<file path="src/rtl/lower_triangular_expand.sv">
// Expands a packed row-major lower-triangular stream back to a full SIZE x SIZE
// matrix, inserting zeros above the diagonal. Single registered output stage.
//
// state | meaning
// PASS  | current position is on/below the diagonal; forward the next input
// ZERO  | current position is above the diagonal; emit a zero, stall input
module lower_triangular_expand #(
  parameter int SIZE       = 5,
  parameter int DATA_WIDTH = 8
) (
  input  logic                  clk,
  input  logic                  rst,
  input  logic [DATA_WIDTH-1:0] in_tdata,
  input  logic                  in_tvalid,
  output logic                  in_tready,
  output logic [DATA_WIDTH-1:0] out_tdata,
  output logic                  out_tvalid,
  input  logic                  out_tready,
  output logic                  out_tlast
);

  localparam int CW = (SIZE > 1) ? $clog2(SIZE) : 1;
  localparam logic [CW-1:0] LAST = CW'(SIZE - 1);

  typedef enum logic {
    PASS = 1'b0,
    ZERO = 1'b1
  } state_t;

  state_t                state, state_nxt;
  logic [CW-1:0]         row, row_nxt;
  logic [CW-1:0]         col, col_nxt;
  logic [DATA_WIDTH-1:0] data_nxt;
  logic                  valid_nxt;
  logic                  last_nxt;
  logic                  load_en;

  // No path from in_tvalid: ready depends only on the output register and state.
  assign load_en   = (!out_tvalid || out_tready) && !rst;
  assign in_tready = load_en && (state == PASS);

  always_comb begin
    state_nxt = state;
    row_nxt   = row;
    col_nxt   = col;
    data_nxt  = out_tdata;
    valid_nxt = out_tvalid;
    last_nxt  = out_tlast;

    if (load_en) begin
      unique case (state)
        PASS: begin
          if (in_tvalid) begin
            data_nxt  = in_tdata;
            valid_nxt = 1'b1;
            last_nxt  = (row == LAST) && (col == LAST);
            if (col < row) begin
              col_nxt = col + CW'(1);
            end else if (row == LAST) begin
              row_nxt = '0;
              col_nxt = '0;
            end else begin
              col_nxt   = row + CW'(1);
              state_nxt = ZERO;
            end
          end else begin
            valid_nxt = 1'b0;
          end
        end
        ZERO: begin
          data_nxt  = '0;
          valid_nxt = 1'b1;
          last_nxt  = 1'b0;
          if (col < LAST) begin
            col_nxt = col + CW'(1);
          end else begin
            row_nxt   = row + CW'(1);
            col_nxt   = '0;
            state_nxt = PASS;
          end
        end
        default: state_nxt = PASS;
      endcase
    end
  end

  always_ff @(posedge clk) begin
    if (rst) begin
      state      <= PASS;
      row        <= '0;
      col        <= '0;
      out_tdata  <= '0;
      out_tvalid <= 1'b0;
      out_tlast  <= 1'b0;
    end else begin
      state      <= state_nxt;
      row        <= row_nxt;
      col        <= col_nxt;
      out_tdata  <= data_nxt;
      out_tvalid <= valid_nxt;
      out_tlast  <= last_nxt;
    end
  end

endmodule

</file>
<file path="config.mk">
export PLATFORM = ihp-sg13g2
export DESIGN_NAME = lower_triangular_expand
export DESIGN_NICKNAME = d
export VERILOG_FILES = /design/src/rtl/lower_triangular_expand.sv
export SDC_FILE = /design/constraint.sdc
export NUM_CORES = 1
export LEC_CHECK = 0
export ABC_CLOCK_PERIOD_IN_PS = 1300
export BUFFER_PORTS_ARGS = -buffer_cell sg13g2_buf_4
export CORE_AREA = 22 22 85 88
export DETAILED_ROUTE_END_ITERATION = 10
export DIE_AREA = 0 0 107 110
export PLACE_DENSITY_LB_ADDON = 0.05
export SYNTH_ARGS = -nofsm -noshare
export SYNTH_HDL_FRONTEND = slang
export SYNTH_SLANG_ARGS = --single-unit
</file>
<file path="constraint.sdc">
create_clock -name clk -period 1.3 [get_ports clk]
set_clock_uncertainty 0.1 [all_clocks]
set_input_delay 0.26 -clock clk [delete_from_list [all_inputs] [get_ports clk]]
set_output_delay 0.26 -clock clk [all_outputs]
set_load 0.1 [all_outputs]
</file>
Word-level counts from Yosys, hierarchy flattened:

Index checks and enable logic that the tools add are counted.
W data, S select, Z words.

* input port bits: 12
* bits in registers: 17
* output and inout port bits: 11

* equal/unequal tests: 6
* muxes and demuxes: 21
* add/subtract/negate cells: 2
* reductions and logical operators: 8
* $lt $le $gt $ge: 2
* bitwise logic cells: 1

Operators by type and width (number)
* $mux W3: 8
* $pmux W8 S2: 1
* $pmux W3 S2: 2
* $mux W8: 1
* $add A3 B1 Y3 const B: 2
* $eq A3 B3 Y1 const B: 2
* $mux W1: 6
* $ne A2 B2 Y1 const B: 3
* $pmux W1 S2: 3
* $reduce_and A5 Y1: 1
* $logic_and A1 B1 Y1: 3
* $lt A3 B3 Y1: 1
* $lt A3 B3 Y1 const B: 1
* $logic_not A1 Y1: 2
* $ne A2 B1 Y1 const B: 1
* $reduce_and A2 Y1: 1
* $logic_or A1 B1 Y1: 1
* $not A1 Y1: 1

Depth between registers and ports, before layout:

Gate-level depths: netlist of run 1.

* depth after elaboration: 5
* gate-level depth with buffers: 6
* gate-level depth less buffers: 5

Worst setup path after synthesis of run 1:

Ideal clock, no wire load.

* kind: flip-flop to flip-flop
* start: reg out_tvalid
* end: reg col[2]
* data arrival time: 1.554 ns
* slack: -0.471 ns
* buffers on the path: 1
* period minus slack after synthesis: 1.771 ns
* data required time: 1.083 ns
* cell stages (with the launch flop): 7
* library setup time: 0.117 ns
* path through: dfrbpq_1 -> nor2b_2 -> nor3_2 -> and2_1 -> buf_4 -> nand3_1 -> and3_1

* longest elaborated chain between the ends: 4

RTL lines
* start: declaration: line 17 `output logic out_tvalid,`
* start signal: assignment: line 100 `out_tvalid <= valid_nxt;`
* $logic_not A1 Y1: line 39 `assign load_en = (!out_tvalid || out_tready) && !rst;`
* $logic_or A1 B1 Y1: line 39
* $logic_and A1 B1 Y1: line 39
* $reduce_and A2 Y1 (no source line)
* end signal: assignment: line 98 `col <= col_nxt;`
* end: declaration: line 32 `logic [CW-1:0] col, col_nxt;`

No other way between the ends.
A chain may end at the register's enable or synchronous reset.

Worst setup path after layout of run 1:

* start: reg state
* end: out in_tready

* longest elaborated chain between the ends: 2

RTL lines
* start: declaration: line 30 `state_t state, state_nxt;`
* start signal: assignment: line 96 `state <= state_nxt;`
* $not A1 Y1
* $logic_and A1 B1 Y1: line 40 `assign in_tready = load_en && (state == PASS);`
* end: declaration: line 15 `output logic in_tready,`

No other way between the ends.

==> reports/summary.log, run 1 <==
qor: critical_path.critPathMaxStageDelay 0.20 ns
qor: detailed_routing.dr_wl_metal4 104 µm
qor: synthesis.netlist.top_cell.by_area sg13g2_dfrbpq_1
qor: detailed_routing.wirelength_metal2 2260 µm
qor: critical_path.cp_slowest_cell sg13g2_buf_4
qor: critical_path.cp_num_buf_inv 2
qor: timing.final.min_clock_period 1.20 ns
qor: critical_path.worst-endpoint-required 0.94 ns
qor: die.tap-cell-count 0
qor: timing.worst_slew_margin_rel 93.3%
qor: min_path.hp-class input port to flop
qor: detailed_routing.remaining_drc_errors 0
qor: layout.nFillCells 230
qor: critical_path.worst_path_dominant_cell_family buffers and inverters
qor: place.port-buffer-count 22
qor: layout.area.growth.synth_to_final 20.2%
qor: critical_path.critical_path_capture_point_type output pin
qor: layout.diodes 0
qor: pwr.leakagePower 110 nW
qor: detailed_routing.dr.first_iter.drc_count 46
qor: pwr.intPower 903 µW
qor: cts.ctsResizeCount 0
qor: die.pin_count 23
qor: global_routing.grt_remaining_overflow 0
qor: synthesis.synth.ff_latch_count 17
qor: die.num_rows 17
qor: pwr.power.share.combinational 19.2%
qor: critical_path.cp_data_arrival_time 0.84 ns
qor: pwr.power_frac_clock 17.5%
qor: global_routing.use_metal4 0%
qor: global_routing.grt_pass1_vias 1039
qor: layout.layout.nets 195
qor: cts.clkLatencyLatePin 0.19 ns
qor: timing.report.final.setup_viol 0
qor: timing.grt_setup_unrepaired false
qor: timing.setup_total_negative_slack 0 ns
qor: timing.max_freq 833 MHz
qor: cts.tritoncts_num_sinks 17
qor: pwr.powerDensity 485 nW/µm²
qor: global_routing.maximum_number_of_pins_on_one_net_before_global_route_repair 9
qor: timing.drv_fanout 0
qor: pwr.sw_frac_of_total 24.2%
qor: detailed_routing.route.detailed.vias_per_inst 5.73
qor: detailed_routing.first_pass_iters 4
qor: timing.worst_setup_margin 0.0996 ns
qor: timing.worst-slew-pin-transition 0.169 ns
qor: synthesis.synth_area_leaders sg13g2_dfrbpq_1 (41%), sg13g2_o21ai_1 (6.7%), sg13g2_nor2_1 (6.4%)
qor: die.dieWidth 107 µm
qor: critical_path.critPathMaxFanout 5
qor: die.floorplan.die.height 110 µm
qor: cts.clock_tree.buffer_depth 2
qor: pwr.totalPowerFinal 1.19 mW
qor: synthesis.mappedNetlistArea 2040 µm²
qor: die.starting_density_of_the_core 50.6%
qor: cts.clk_root_buffer_cell sg13g2_buf_2
qor: timing.period_share 92.3%
qor: pwr.peakVddDrop 4.38 mV
qor: detailed_routing.dr_wl_cell 21.4 µm
qor: global_routing.number_of_antenna_violations_at_the_first_check_in_global_routing 0
qor: detailed_routing.postRouteAntennaNets 0
qor: layout.multi_input_logic_area 943 µm²
qor: synthesis.syn_warnings 1
qor: die.dieArea 11800 µm²
qor: synthesis.synth_cell_types 31
qor: cts.cts.repair_timing.setup_buffer_count 0
qor: synthesis.syn-mean-instance-area 15.2 µm²
qor: place.hpwl 3090 µm
qor: critical_path.worstPathCellList buf_2 -> nor3_2 -> buf_4
qor: layout.ratio_of_cells_with_drive_above_1_in_the_final_layout 20.1%
qor: synthesis.synth_sequential_area_ratio 40.8%
qor: detailed_routing.route.final.wire_length 3940 µm
qor: synthesis.synth_top_cell_area_share 40.8%
qor: detailed_routing.dr_wl_metal3 1570 µm
qor: global_routing.grt_util_all_layers 4.96%
qor: timing.timing.hold.ws 0.125 ns
qor: global_routing.grt_busiest_layer Metal2
qor: global_routing.groute.layer.metal2.usage 12.9%
qor: timing.hold_violation_total_from_the_final_report 0
qor: place.gp_congestion 0.525
qor: timing.timing.final.max_slew_violations 0
qor: cts.clk_pin_slew_worst_paths 0.06 ns
qor: pwr.p_sw 289 µW
qor: die.core 4040 µm²
qor: global_routing.grt_pass1_wl 6380 µm
qor: cts.tritoncts_clock_tree built
qor: cts.cts_made_buffers 5
qor: outcome.outcome complete, no violations
qor: critical_path.critical_path_type flop to output pin
qor: layout.final-seq-area 835 µm²
qor: run.max_cap_violations 0
qor: layout.finalCoreUtilization 60.8%
qor: global_routing.grt_util_metal3 7.52%
qor: pwr.pwr-share-seq 63.3%
qor: detailed_routing.routed-via-count 1054
qor: cts.level_count_of_the_clock_h_tree 2
qor: critical_path.critPathLaunchType flop
qor: synthesis.synthCells 134
qor: place.dpl_worst_slack 0.104 ns
qor: cts.cts-hold-fix-buffers 0
==> layout make-up <==
type	count	share of cell area [%]
Inverter	7	2.07
Multi-Input combinational cell	97	38.4
Tie cell	17	5.02
Clock buffer	5	1.85
Sequential cell	17	34.0
Timing Repair Buffer	38	18.0
Clock inverter	3	0.665
==> state kept, by name, summed over array words and instances, names as in the netlist <==
| signal | count |
|---|---|
| out_tvalid | 1 |
| row | 3 |
| col | 3 |
| out_tlast | 1 |
| state | 1 |
| out_tdata | 8 |
==> path summary, 6_finish.rpt <==
path	slack (ns)	cells past startpoint	to	startpoint
min reg2reg	0.22	2	out_tdata[4]$_SDFFE_PP0P_	out_tdata[4]$_SDFFE_PP0P_
max reg2reg	0.16	6	col[1]$_SDFFE_PP0P_	row[1]$_SDFFE_PP0P_
min	0.12	2	row[2]$_SDFFE_PP0P_	rst
max	0.1	3	in_tready	state$_SDFFE_PP0P_
==> per-layer routing <==
metal | share of wire (%) | vias up
Metal5 | 0 | -
Metal4 | 2.6 | 0
Metal3 | 40 | 24
Metal2 | 57 | 472
Metal1 | - | 558
==> per-stage QoR <==
| stage | cell area (µm²) | cells |
|---|---|---|
| finish | 2460 | 184 |
| global route | 2460 | 184 |
| CTS | 2460 | 184 |
| detailed placement | 2400 | 176 |
| global placement | 2400 | 176 |
| floorplan | 2170 | 150 |
==> kinds of logic (layout without fill, tap and decap cells) <==
family / after synthesis / in the layout / synth area share, %
compound gates: 31 / 31 / 15.1
xor+xnor: 3 / 3 / 2.13
buf+inv: 19 / 53 / 12.7
flops: 17 / 17 / 40.8
mux: 1 / 1 / 0.888
other cells: 1 / 17 / 0.355
simple gates: 62 / 62 / 28.1
==> power by group through the flow <==
| stage | Combinational [mW] | Sequential (mW) | Clock (mW) |
|---|---|---|---|
| 2_1_floorplan | 0.145 | 0.799 | 0 |
| 3_3_place_gp | 0.222 | 0.766 | 0 |
| 3_5_place_dp | 0.226 | 0.767 | 0 |
| 4_1_cts | 0.227 | 0.754 | 0.217 |
| 5_1_grt | 0.249 | 0.755 | 0.242 |
| 6_report | 0.229 | 0.755 | 0.208 |
==> synthesized netlist by cell type <==
cell	n
sg13g2_a21o_1	1
sg13g2_a21oi_1	4
sg13g2_a221oi_1	1
sg13g2_a22oi_1	10
sg13g2_and2_1	3
sg13g2_and3_1	1
sg13g2_buf_2	2
sg13g2_buf_4	5
sg13g2_buf_8	5
sg13g2_dfrbpq_1	17
sg13g2_inv_1	6
sg13g2_inv_8	1
sg13g2_mux2_1	1
sg13g2_nand2_1	7
sg13g2_nand2b_1	3
sg13g2_nand3_1	5
sg13g2_nand3b_1	4
sg13g2_nand4_1	6
sg13g2_nor2_1	18
sg13g2_nor2_2	1
sg13g2_nor2b_1	1
sg13g2_nor2b_2	1
sg13g2_nor3_1	5
sg13g2_nor3_2	2
sg13g2_nor4_1	2
sg13g2_o21ai_1	15
sg13g2_or2_1	2
sg13g2_or3_1	1
sg13g2_tiehi	1
sg13g2_xnor2_1	1
sg13g2_xor2_1	2
==> cell usage in the layout, fill, tap and decap left out, drive strengths merged, types with 2 or more instances in the layout <==
master,netlist,final
and2,3,3
nor3,7,7
nor2,19,19
nand4,6,6
tiehi,1,17
nor2b,2,2
o21ai,15,15
nand2,7,7
nand3,5,5
a21oi,4,4
xor2,2,2
a22oi,10,10
inv,7,10
nand2b,3,3
dfrbpq,17,17
nor4,2,2
nand3b,4,4
or2,2,2
buf,12,43
No activity file was read; power rests on OpenSTA's default activity.
==> inputs of run 2 (changes only) <==
ABC_AREA = 1   (was unset)
==> reports/summary.log, run 2 <==
qor: cts.clk_pin_slew_worst_paths 0.06 ns [about the same]
qor: layout.ratio_of_cells_with_drive_above_1_in_the_final_layout 26.1% [+6.0 points]
qor: die.floorplan.die.height 110 µm [unchanged]
qor: detailed_routing.dr.first_iter.drc_count 37 [-20%]
qor: critical_path.critical_path_type flop to output pin
qor: synthesis.synth_sequential_area_ratio 45.6% [+4.9 points]
qor: die.tap-cell-count 0 [unchanged]
qor: timing.setup_total_negative_slack 0 ns [unchanged]
qor: timing.max_freq 909 MHz [+9.1%]
qor: detailed_routing.route.final.wire_length 3240 µm [-18%]
qor: layout.area.growth.synth_to_final 26.3%
qor: cts.tritoncts_num_sinks 17 [unchanged]
qor: die.dieArea 11800 µm² [unchanged]
qor: cts.clk_root_buffer_cell sg13g2_buf_2
qor: place.gp_congestion 0.493 [-6.2%]
qor: layout.final-seq-area 833 µm² [-0.22%]
qor: synthesis.mappedNetlistArea 1830 µm² [-11%]
qor: timing.drv_fanout 0 [unchanged]
qor: critical_path.worstPathCellList nand2_2 -> nand2_2 -> nor2_2 -> buf_4
qor: layout.largest_register_by_flop_count out_tdata
qor: timing.report.final.setup_viol 0 [unchanged]
qor: layout.layout.cells.most_common sg13g2_nand2_1
qor: synthesis.synth_flop_cell sg13g2_dfrbpq_1
qor: global_routing.grt_remaining_overflow 0 [unchanged]
qor: cts.level_count_of_the_clock_h_tree 2 [unchanged]
qor: critical_path.cp_data_arrival_time 0.74 ns [-0.10 ns]
qor: timing.worst_slew_margin_rel 93.4% [+0.11 points]
qor: pwr.pwr-share-seq 64.6% [+1.3 points]
qor: synthesis.yosys.area_share.simple 33.6% [+5.5 points]
qor: layout.nFillCells 249 [+8.3%]
qor: synthesis.largest_family_of_logic_cells_by_synthesized_area simple AND/OR/NAND/NOR gates
qor: global_routing.grt_pass1_wl 5490 µm [-14%]
qor: layout.diodes 0 [unchanged]
qor: critical_path.critPathLaunchType flop
qor: outcome.outcome complete, no violations
qor: detailed_routing.first_pass_iters 4 [unchanged]
qor: die.pin_count 23 [unchanged]
qor: layout.finalCoreUtilization 57.1% [-3.7 points]
qor: detailed_routing.routed-via-count 884 [-16%]
qor: cts.cts-hold-fix-buffers 0 [unchanged]
qor: die.num_rows 17 [unchanged]
qor: cts.clkLatencyLatePin 0.19 ns [about the same]
qor: layout.layout.nets 187 [-4.1%]
qor: global_routing.number_of_antenna_violations_at_the_first_check_in_global_routing 0 [unchanged]
qor: global_routing.grt_util_all_layers 4.31% [-0.65 points]
qor: timing.final.min_clock_period 1.10 ns [-0.0999 ns]
qor: place.dpl_worst_slack 0.104 ns [unchanged]
qor: synthesis.netlist.top_cell.by_area sg13g2_dfrbpq_1
qor: synthesis.yosys.area_share.xor_xnor 1.59% [-0.54 points]
qor: synthesis.synth.top_cells.by_count sg13g2_nand2_1 (27), sg13g2_nand3_1 (18), sg13g2_dfrbpq_1 (17), sg13g2_a21oi_1 (14), sg13g2_nor2_1 (8)
qor: pwr.leakagePower 117 nW [+6.2%]
qor: timing.timing.final.max_slew_violations 0 [unchanged]
qor: synthesis.synth.ff_latch_count 17 [unchanged]
qor: pwr.sw_frac_of_total 23.8% [-0.44 points]
qor: die.starting_density_of_the_core 45.2% [-5.4 points]
qor: place.hpwl 2640 µm [-14%]
qor: critical_path.critPathMaxStageDelay 0.20 ns [about the same]
qor: pwr.intPower 888 µW [-1.7%]
qor: synthesis.synth_cell_types 25 [-19%]
qor: pwr.power.share.combinational 17.6% [-1.6 points]
qor: pwr.powerDensity 505 nW/µm² [+4.1%]
qor: detailed_routing.dr_wl_cell 18.4 µm [-14%]
qor: cts.cts_made_buffers 5 [unchanged]
qor: critical_path.critPathMaxFanout 3 [-2]
qor: place.port-buffer-count 22 [unchanged]
qor: cts.cts.repair_timing.setup_buffer_count 0 [unchanged]
qor: die.core 4040 µm² [unchanged]
qor: run.max_cap_violations 0 [unchanged]
qor: timing.grt_setup_unrepaired false
qor: critical_path.cp_slowest_cell sg13g2_dfrbpq_1
qor: critical_path.worst-endpoint-required 0.94 ns [about the same]
qor: cts.tritoncts_clock_tree built
qor: timing.worst-slew-pin-transition 0.166 ns [-0.00269 ns]
qor: cts.clock_tree.buffer_depth 2 [unchanged]
qor: global_routing.maximum_number_of_pins_on_one_net_before_global_route_repair 9 [unchanged]
qor: min_path.hp-class input port to flop
qor: pwr.power_frac_clock 17.8% [+0.3 points]
qor: layout.finalInstanceArea 2310 µm² [-6.1%]
qor: timing.hold_violation_total_from_the_final_report 0 [unchanged]
qor: layout.multi_input_logic_area 822 µm² [-13%]
qor: synthesis.muxShareOfSynthArea 0% [-0.89 points]
qor: synthesis.syn_warnings 1 [unchanged]
qor: timing.worst_setup_margin 0.199 ns [+0.0999 ns]
qor: detailed_routing.remaining_drc_errors 0 [unchanged]
qor: timing.period_share 84.7% [-7.7 points]
qor: pwr.peakVddDrop 5.39 mV [+23%]
qor: layout.final_cell_mix sg13g2_nand2_1 (27), sg13g2_buf_4 (22), sg13g2_nand3_1 (18)
qor: synthesis.syn-mean-instance-area 14.4 µm² [-5.7%]
qor: die.dieWidth 107 µm [unchanged]
qor: global_routing.grt_pass1_vias 951 [-8.5%]
qor: layout.number_of_flip_flops_under_the_largest_register_name 8 [unchanged]
qor: critical_path.cp_common_cell sg13g2_nand2_2
qor: layout.largest_registers out_tdata (8), col (3), row (3)
qor: cts.ctsResizeCount 0 [unchanged]
qor: synthesis.synth_area_leaders sg13g2_dfrbpq_1 (46%), sg13g2_nand2_1 (11%), sg13g2_nand3_1 (8.9%)
qor: detailed_routing.route.detailed.vias_per_inst 5.02 [-12%]
qor: critical_path.critical_path_capture_point_type output pin
qor: synthesis.compound_gate_portion_of_the_synthesized_area 9.64% [-5.4 points]
qor: pwr.p_sw 277 µW [-4.0%]
qor: detailed_routing.postRouteAntennaNets 0 [unchanged]
qor: synthesis.yosys.cell_count.top_type sg13g2_nand2_1
qor: synthesis.synthCells 127 [-5.2%]
qor: synthesis.synth_top_cell_area_share 45.6% [+4.9 points]
qor: place.post_dp_cell_area 2240 µm² [-6.3%]
-- run 2: cell types whose count changed after synthesis, moves of 6 or more --
cell / delta
sg13g2_a21oi_1: +10
sg13g2_a22oi_1: -10
sg13g2_nand2_1: +20
sg13g2_nand2_2: +6
sg13g2_nand3_1: +13
sg13g2_nor2_1: -10
sg13g2_o21ai_1: -11
-- run 2: layout make-up --
type	instances	area share, %
repair buffers	30	16.4
clock buffers	5	1.97
multi-input cells	92	35.6
inverters	12	3.86
tie cells	17	5.35
flip-flops and latches	17	36.1
clock inverters	3	0.708
-- run 2: metrics by stage --
stage | power (mW) | instances | hold slack, ns
2_1_floorplan | 0.910 | 143 | 0.188
3_3_place_gp | 0.970 | 168 | 0.197
3_5_place_dp | 0.971 | 168 | 0.198
4_1_cts | 1.18 | 176 | 0.116
5_1_grt | 1.21 | 176 | 0.110
6_report | 1.17 | 176 | 0.120
-- run 2: cells by family after synthesis --
family / after synthesis
buffers and inverters: 17
XOR/XNOR: 2
AND/OR/NAND/NOR: 71
AO/OA/AOI/OAI: 19
flip-flops: 17
other: 1
-- run 2: metal layers --
layer	up-vias	wire length, µm	global-route usage [%]
Metal1	503	-	-
Metal2	375	1830	11.0
Metal3	6	1390	6.69
Metal4	0	21	0
Metal5	-	0	0
-- run 2: worst paths after layout --
check | from | to | slack [ns] | cells after the start
max | out_tvalid$_SDFFE_PP0P_ | in_tready | 0.20 | 4
min | rst | row[2]$_SDFFE_PP0P_ | 0.12 | 2
max reg2reg | state$_SDFFE_PP0P_ | row[2]$_SDFFE_PP0P_ | 0.20 | 8
min reg2reg | row[2]$_SDFFE_PP0P_ | row[2]$_SDFFE_PP0P_ | 0.21 | 2
-- run 2: power groups by stage --
stage / logic (mW) / clock network (mW) / registers, mW
finish: 0.205 / 0.207 / 0.753
global placement: 0.205 / 0 / 0.765
global route: 0.222 / 0.237 / 0.754
detailed placement: 0.206 / 0 / 0.765
CTS: 0.207 / 0.216 / 0.753
floorplan: 0.0948 / 0 / 0.816
-- run 2: worst max-delay path, delay by kind of cell, from the launching register on --
family / cells / cell delay, ns
and+or+nand+nor: 3 / 0.18
DFF: 1 / 0.20
buffers and inverters: 1 / 0.17
==> inputs of run 3 (changes only) <==
ABC_CLOCK_PERIOD_IN_PS = 980   (was 1300)
clock period = 0.98 ns   (was 1.3 ns; I/O delays follow)
==> reports/summary.log, run 3 (synthesis results as in run 2) <==
qor: critical_path.worst-endpoint-required 0.68 ns [-0.26 ns]
qor: cts.cts-hold-fix-buffers 0 [unchanged]
qor: outcome.violations setup timing
qor: place.dpl_worst_slack -0.125 ns [-0.229 ns]
qor: cts.tritoncts_num_sinks 17 [unchanged]
qor: timing.period_share 106%
qor: layout.ratio_of_cells_with_drive_above_1_in_the_final_layout 43.3% [+17 points]
qor: timing.timing.hold.ws 0.0801 ns [-0.0400 ns]
qor: layout.largest_registers out_tdata (8), col (3), row (3)
qor: critical_path.startpoint_of_the_worst_slack_reg_to_reg_timing_path state$_SDFFE_PP0P_
qor: global_routing.grt_util_all_layers 4.89% [+0.58 points]
qor: cts.cts_made_buffers 5 [unchanged]
qor: cts.clk_root_buffer_cell sg13g2_buf_2
qor: cts.clk_pin_slew_worst_paths 0.06 ns [about the same]
qor: timing.setup_total_negative_slack -0.0544 ns [-0.0544 ns]
qor: detailed_routing.first_pass_iters 4 [unchanged]
qor: timing.timing.final.max_slew_violations 0 [unchanged]
qor: detailed_routing.dr_wl_cell 19.4 µm [+5.3%]
qor: critical_path.cp_data_arrival_time 0.74 ns [about the same]
qor: place.port-buffer-count 22 [unchanged]
qor: timing.worst-slew-pin-transition 0.152 ns [-0.0138 ns]
qor: layout.final-instance-count-excl-fill 208 [+18%]
qor: die.floorplan.die.height 110 µm [unchanged]
qor: timing.drv_fanout 0 [unchanged]
qor: layout.layout.nets 219 [+17%]
qor: place.post_dp_cell_area 2400 µm² [+6.7%]
qor: die.core 4040 µm² [unchanged]
qor: global_routing.maximum_number_of_pins_on_one_net_before_global_route_repair 9 [unchanged]
qor: critical_path.critPathLaunchType flop
qor: die.pin_count 23 [unchanged]
qor: timing.hold_violation_total_from_the_final_report 0 [unchanged]
qor: timing.worst_slew_margin_rel 93.9% [+0.55 points]
qor: global_routing.grt_remaining_overflow 0 [unchanged]
qor: place.gp_congestion 0.507 [+2.9%]
qor: die.starting_density_of_the_core 45.2% [unchanged]
qor: timing.max_freq 967 MHz
qor: run.max_cap_violations 0 [unchanged]
qor: cts.clkLatencyLatePin 0.19 ns [about the same]
qor: global_routing.number_of_antenna_violations_at_the_first_check_in_global_routing 0 [unchanged]
qor: layout.final_cell_mix sg13g2_buf_1 (24), sg13g2_buf_4 (23), sg13g2_nand2_2 (18), sg13g2_nand3_1 (18)
qor: timing.grt_setup_unrepaired true
qor: detailed_routing.routed-via-count 1024 [+16%]
qor: detailed_routing.route.final.wire_length 4030 µm [+24%]
qor: cts.level_count_of_the_clock_h_tree 2 [unchanged]
qor: min_path.hp-class input port to flop
qor: critical_path.critical_path_type flop to output pin
qor: layout.largest_register_by_flop_count out_tdata
qor: timing.final.min_clock_period 1.03 ns
qor: outcome.outcome finished, violations left
qor: layout.layout.cells.most_common sg13g2_buf_1
qor: detailed_routing.dr.first_iter.drc_count 79 [+110%]
qor: layout.area.growth.synth_to_final 49.8%
qor: critical_path.crit_start out_tvalid$_SDFFE_PP0P_
qor: die.num_rows 17 [unchanged]
qor: global_routing.grt_pass1_vias 1034 [+8.7%]
qor: pwr.leakagePower 98.6 nW [-16%]
qor: cts.tritoncts_clock_tree built
qor: critical_path.critical_path_capture_point_type output pin
qor: timing.report.final.setup_viol 1 [+1]
qor: layout.diodes 0 [unchanged]
qor: layout.finalInstanceArea 2730 µm² [+19%]
qor: pwr.peakVddDrop 9.15 mV [+70%]
qor: detailed_routing.remaining_drc_errors 0 [unchanged]
qor: layout.number_of_flip_flops_under_the_largest_register_name 8 [unchanged]
qor: cts.clock_tree.buffer_depth 2 [unchanged]
qor: min_path.worst_hold_startpoint in_tdata[1]
qor: die.dieWidth 107 µm [unchanged]
qor: place.hpwl 2900 µm [+9.9%]
qor: pwr.powerDensity 594 nW/µm² [+18%]
qor: detailed_routing.route.detailed.vias_per_inst 4.92 [-2.0%]
qor: die.tap-cell-count 0 [unchanged]
qor: global_routing.grt_pass1_wl 6130 µm [+12%]
qor: die.dieArea 11800 µm² [unchanged]
qor: critical_path.critPathMaxFanout 2 [-1]
qor: detailed_routing.postRouteAntennaNets 0 [unchanged]
qor: place.placed_cells 186 [+11%]
qor: timing.worst_setup_margin -0.0544 ns [-0.254 ns]
## run 3: changes by cell type in the layout (fill, tap and decap cells not counted), sizes merged
| cell | change |
|---|---|
| buf | +32 |
## run 3: critical path, cell delays in order (launching register included)
cell and delay, ns:
sg13g2_dfrbpq_2 0.20, sg13g2_nand2_2 0.04, sg13g2_nand2_2 0.05, sg13g2_buf_2 0.08, sg13g2_nor2_2 0.06, sg13g2_buf_8 0.11
## run 3: metal layers
layer / GRT usage, % / share of wire [%] / vias up / wire length (µm)
Metal1: - / - / 570 / -
Metal3: 7.48 / 39 / 30 / 1560
Metal2: 12.6 / 56 / 424 / 2260
Metal4: 0 / 5.2 / 0 / 211
Metal5: 0 / 0 / - / 0
## run 3: what timing repair did
action                     4_1_cts  5_1_grt
hold endpoints to repair         0        0
setup buffers                    3       12
resized for setup                8       33
pin swaps                        1       14
setup endpoints to repair       13       16
## run 3: through the flow
| step | total power, mW | util, % |
|---|---|---|
| after floorplan | 1.21 | - |
| after detailed placement | 1.31 | 59.3 |
| after CTS | 1.61 | 62.6 |
| after global placement | 1.31 | 59.3 |
| final | 1.62 | 67.7 |
| after global routing | 1.70 | 67.7 |
## run 3: power by group
part / internal [mW] / total, mW / switching (mW)
Combinational: 0.140 / 0.350 / 0.210
Clock: 0.111 / 0.277 / 0.167
Sequential: 0.981 / 0.997 / 0.0159
Total: 1.23 / 1.62 / 0.392
## run 3: cell type report
cell class | instances | area (µm²)
Timing Repair Buffer | 62 | 709
Sequential cell | 17 | 844
Clock buffer | 5 | 45.4
Tie cell | 17 | 123
Clock inverter | 3 | 16.3
Fill cell | 217 | 1310
Multi-Input combinational cell | 92 | 900
Inverter | 12 | 96.2
## run 3: worst paths after layout
kind                               end  slack [ns]  cells after the start
min reg2reg     out_tlast$_SDFFE_PP0P_        0.21                      2
max                          in_tready       -0.05                      5
min          out_tdata[1]$_SDFFE_PP0P_        0.08                      3
max reg2reg        row[2]$_SDFFE_PP0P_        0.02                     10
